### config.mk
export PLATFORM = ihp-sg13g2
export DESIGN_NAME = fp_mul_iter_ctrl
export DESIGN_NICKNAME = d
export VERILOG_FILES = /design/src/rtl/fp_mul_iter_ctrl.sv
export SDC_FILE = /design/constraint.sdc
export NUM_CORES = 1
export LEC_CHECK = 0
export BUFFER_PORTS_ARGS = -buffer_cell sg13g2_buf_1
export CORE_ASPECT_RATIO = 0.7
export CORE_MARGIN = 20
export CORE_UTILIZATION = 23
export DETAILED_ROUTE_END_ITERATION = 8
export GPL_TIMING_DRIVEN = 1
export PLACE_DENSITY = 0.48
export SLEW_MARGIN = 20
export SYNTH_ARGS = -nofsm -noshare
export SYNTH_HDL_FRONTEND = slang
export SYNTH_SLANG_ARGS = --single-unit
### constraint.sdc
create_clock -name clk -period 3.2 [get_ports clk]
set_clock_uncertainty 0.05 [all_clocks]
set_input_delay 0.32 -clock clk [delete_from_list [all_inputs] [get_ports clk]]
set_output_delay 0.32 -clock clk [all_outputs]
set_load 0.02 [all_outputs]
### src/rtl/fp_mul_iter_ctrl.sv
// Sequential binary32 multiplier: one radix-4 Booth step per cycle over 13 cycles,
// with special-operand bypass, exponent tracking and truncating normalization.
module fp_mul_iter_ctrl (
    input  logic        clk,
    input  logic        rst_n,
    input  logic        in_valid,
    output logic        in_ready,
    input  logic [31:0] a,
    input  logic [31:0] b,
    output logic        out_valid,
    input  logic        out_ready,
    output logic [31:0] result,
    output logic        busy
);

    typedef enum logic [1:0] {S_IDLE, S_MUL, S_NORM, S_DONE} state_t;

    state_t             r_state, w_next;
    logic [3:0]         r_cnt;
    logic [26:0]        r_acc;
    logic [27:0]        r_q;
    logic [23:0]        r_mb;
    logic               r_sign;
    logic signed [9:0]  r_exp;
    logic [31:0]        r_result;

    logic        w_a_zero, w_a_inf, w_a_nan, w_b_zero, w_b_inf, w_b_nan;
    logic        w_sign_in, w_special;
    logic [31:0] w_special_res;
    logic [26:0] w_mb1, w_mb2, w_addend, w_sum;
    logic        w_p47;
    logic [22:0] w_frac;
    logic signed [9:0] w_exp_n;
    logic [31:0] w_norm_res;

    // Denormals have E=0 and fall into the zero class (flush to zero).
    assign w_a_zero  = (a[30:23] == 8'd0);
    assign w_b_zero  = (b[30:23] == 8'd0);
    assign w_a_inf   = (&a[30:23]) && (a[22:0] == 23'd0);
    assign w_b_inf   = (&b[30:23]) && (b[22:0] == 23'd0);
    assign w_a_nan   = (&a[30:23]) && (a[22:0] != 23'd0);
    assign w_b_nan   = (&b[30:23]) && (b[22:0] != 23'd0);
    assign w_sign_in = a[31] ^ b[31];
    assign w_special = w_a_zero | w_b_zero | w_a_inf | w_b_inf | w_a_nan | w_b_nan;

    always_comb begin
        w_special_res = {w_sign_in, 31'd0};
        if (w_a_nan || w_b_nan || (w_a_zero && w_b_inf) || (w_a_inf && w_b_zero))
            w_special_res = 32'h7FC00000;
        else if (w_a_inf || w_b_inf)
            w_special_res = {w_sign_in, 8'hFF, 23'd0};
    end

    assign w_mb1 = {3'b000, r_mb};
    assign w_mb2 = {2'b00, r_mb, 1'b0};

    always_comb begin
        w_addend = '0;
        case (r_q[2:0])
            3'b001, 3'b010: w_addend = w_mb1;
            3'b011:         w_addend = w_mb2;
            3'b100:         w_addend = -w_mb2;
            3'b101, 3'b110: w_addend = -w_mb1;
            default:        w_addend = '0;
        endcase
    end

    assign w_sum = r_acc + w_addend;

    // P = {acc, q}[49:2]; pick the P[47], P[46:24] and P[45:23] slices directly.
    assign w_p47   = r_acc[21];
    assign w_frac  = w_p47 ? {r_acc[20:0], r_q[27:26]} : {r_acc[19:0], r_q[27:25]};
    assign w_exp_n = w_p47 ? (r_exp + 10'sd1) : r_exp;

    always_comb begin
        w_norm_res = {r_sign, w_exp_n[7:0], w_frac};
        if (w_exp_n >= 10'sd255)
            w_norm_res = {r_sign, 8'hFF, 23'd0};
        else if (w_exp_n <= 10'sd0)
            w_norm_res = {r_sign, 31'd0};
    end

    always_ff @(posedge clk or negedge rst_n) begin
        if (!rst_n)
            r_state <= S_IDLE;
        else
            r_state <= w_next;
    end

    always_comb begin
        w_next = r_state;
        case (r_state)
            S_IDLE: if (in_valid) w_next = w_special ? S_DONE : S_MUL;
            S_MUL:  if (r_cnt == 4'd12) w_next = S_NORM;
            S_NORM: w_next = S_DONE;
            S_DONE: if (out_ready) w_next = S_IDLE;
            default: w_next = S_IDLE;
        endcase
    end

    always_ff @(posedge clk or negedge rst_n) begin
        if (!rst_n) begin
            r_cnt    <= '0;
            r_acc    <= '0;
            r_q      <= '0;
            r_mb     <= '0;
            r_sign   <= 1'b0;
            r_exp    <= '0;
            r_result <= '0;
        end else begin
            case (r_state)
                S_IDLE: if (in_valid) begin
                    r_cnt  <= '0;
                    r_acc  <= '0;
                    r_q    <= {3'b000, 1'b1, a[22:0], 1'b0};
                    r_mb   <= {1'b1, b[22:0]};
                    r_sign <= w_sign_in;
                    r_exp  <= $signed({2'b00, a[30:23]} + {2'b00, b[30:23]} - 10'd127);
                    if (w_special)
                        r_result <= w_special_res;
                end
                S_MUL: begin
                    r_acc <= {{2{w_sum[26]}}, w_sum[26:2]};
                    r_q   <= {w_sum[1:0], r_q[27:2]};
                    r_cnt <= r_cnt + 4'd1;
                end
                S_NORM: r_result <= w_norm_res;
                default: ;
            endcase
        end
    end

    assign in_ready  = (r_state == S_IDLE);
    assign busy      = (r_state != S_IDLE);
    assign out_valid = (r_state == S_DONE);
    assign result    = r_result;

endmodule

==> results_dict.tcl <==
set metrics [dict create \
    status "complete, but fails checks" \
    violations "max-fanout violations, negative setup slack" \
    path_class "flop to flop" \
    wire_per_inst_um 28.7 \
    rsz0062_at_grt "true" \
    setup_tns_ps -436 \
    ys_top_cells_by_area "dfrbpq_1 (38%), o21ai_1 (6.6%), a21oi_1 (5.0%)" \
    cap_viol_max_count 0 \
    fin_crit_ps 3460 \
    r2r-end "r_acc[6]" \
    dp_hpwl_um 33500 \
    fin_crit_sh_pct 108 \
    overflow 0 \
    hold_buffers 0 \
    cts_buffer_depth 3 \
    drt_iter0_drc 424 \
    clock-sinks 126 \
    start_kind "flop" \
    hp-class "input pin to flop" \
    grt_pass1_wl_um 64300 \
    design_area_mm2 0.0209 \
    synth-warning-count 1 \
    relSlewSlack_pct 82.8 \
    crit_required_ps 3330 \
    r2r_slack_ps -260 \
    die_area_mm2 0.0945 \
    finalSetupViolCount 7 \
    portBuffers 102 \
    num_rows 58 \
    yosysSeqAreaShare_pct 37.7 \
    cts_tree "built" \
    reg2reg_depth 37 \
    ant_nets 0 \
    slowest_stage "or4_1" \
    nets 1574 \
    mostFrequentLayoutCells "buf_1 (350), dfrbpq_1 (121), o21ai_1 (120)" \
    syn_area_mm2 0.0164 \
    dr_total_vias 9141 \
    via_per_inst 6.07 \
    post-route-drc-count 0 \
    coreArea_mm2 0.0699 \
    synth-seq-cells 126 \
    place_area_mm2 0.0176 \
    reg2reg_from "r_mb[2]" \
    ios 103 \
    taps 0 \
    worstSkewPairLatency_ps 300 \
    ys_types 32 \
    end_kind "flop" \
    utilization_pct 29.9 \
    diodes 0 \
    drive_above_1_share_pct 9.10 \
    cpPeakStageDelay_ps 230 \
    areaGrowthSynthToFinish_pct 27.8 \
    crit_fanout 8 \
    syn_avg_cell_area_um2 14.0 \
    hold_depth 2 \
    final_common_cell "buf_1" \
    grt_max_degree 17 \
    cts-root-buf "buf_16" \
    critPathArrivalTime_ps 3590 \
    synth_top_flop_cell "dfrbpq_1" \
    yosys.area.top_type_share_pct 37.7 \
    floorplan.initialDensity_pct 23.4 \
    cts_made_buffers 49 \
    max_freq_mhz 289 \
    maxSlewViolCount 0 \
    drt-total-wl_um 43200 \
    placed_cells 1356 \
    cts.htree.levels 5 \
    drv_fanout 1 \
    hp-start "b[18]" \
    worst_slack_ps -262 \
    dr.pass1.iters 4 \
    worst_slew_pin_slew_ps 432 \
    die_h_um 263 \
    synth_area_leader_cell "dfrbpq_1" \
    clk_pin_slew_ps 20 \
    grt_pass1_vias 9527 \
    hold_violations 0 \
    gp_congestion 0.504 \
    whs_endpoint "r_mb[18]" \
    track_usage_pct 5.87 \
    synth_fp_nets 1239 \
    cpMostUsedCell "buf_1" \
    grt_antenna_before_repair 0 \
    final_cells 1506 \
    chipWidth_um 359 \
    postSynthCellCount 1171 \
]
metal layers:
metal	vias up	GRT usage, %	wire [µm]
Metal5	-	0.163	322
Metal1	4818	-	-
Metal4	7	0.0989	888
Metal2	4175	11.4	19200
Metal3	141	11.7	22700
cell usage after synthesis, types with 21 or more instances:
library cell	number
a22oi_1	61
nand4_1	22
nand2_1	113
o21ai_1	120
nor3_1	32
mux2_1	44
a221oi_1	26
a21o_1	21
buf_1	82
and2_1	37
dfrbpq_1	126
nor2_1	66
a21oi_1	91
xnor2_1	52
nor4_1	28
inv_1	98
stage by stage:
step | setup slack, ps | hold slack [ps]
finish | -262 | 186
global route | -434 | 154
CTS | 0.771 | 111
detailed placement | -148 | 226
global placement | -73.8 | 221
floorplan | 231 | 212
cell type report:
type | instances | area, µm²
flip-flops and latches | 126 | 6180
inverters | 98 | 537
multi-input cells | 832 | 8770
fillers | 4791 | 49000
clock inverters | 2 | 10.9
repair buffers | 399 | 3200
clock buffers | 49 | 2220
kinds of logic (layout without fill, tap and decap cells):
logic type	Yosys count	after routing	share of synthesized area, %
mux	44	44	4.88
simple gates	399	399	22.0
flops	126	126	37.7
buf+inv	213	548	9.55
xor+xnor	70	70	6.21
compound gates	319	319	19.7
worst max-delay path: cells and delay by family, from the launching register on:
family | cells | cell delay, ps
AO/OA/AOI/OAI | 4 | 410
XOR/XNOR | 2 | 210
buffers and inverters | 29 | 2170
flip-flops | 1 | 190
AND/OR/NAND/NOR | 2 | 340
state kept, by name, indices dropped and copies added (netlist names):
register and count:
result 32, r_q 28, r_mb 24, r_sign 1
r_exp 10, r_cnt 4, r_acc 25, r_state 2
worst max path at each step:
stage / startpoint / to / cells past startpoint
floorplan: r_q[0] / r_acc[22] / 21
global placement: r_q[2] / r_acc[22] / 20
detailed placement: r_mb[1] / r_acc[22] / 22
CTS: r_q[2] / r_acc[22] / 21
global route: r_mb[2] / r_acc[6] / 37
finish: r_mb[2] / r_acc[6] / 37
timing repair:
| item | 4_1_cts | 5_1_grt |
|---|---|---|
| setup buffers | 52 | 51 |
| gates resized for setup | 19 | 48 |
| pin swaps | 23 | 43 |
| setup endpoints to repair | 4 | 11 |
Power is not shown: default switching activity piles up to over one toggle a cycle in this logic, so the estimate is an artifact.
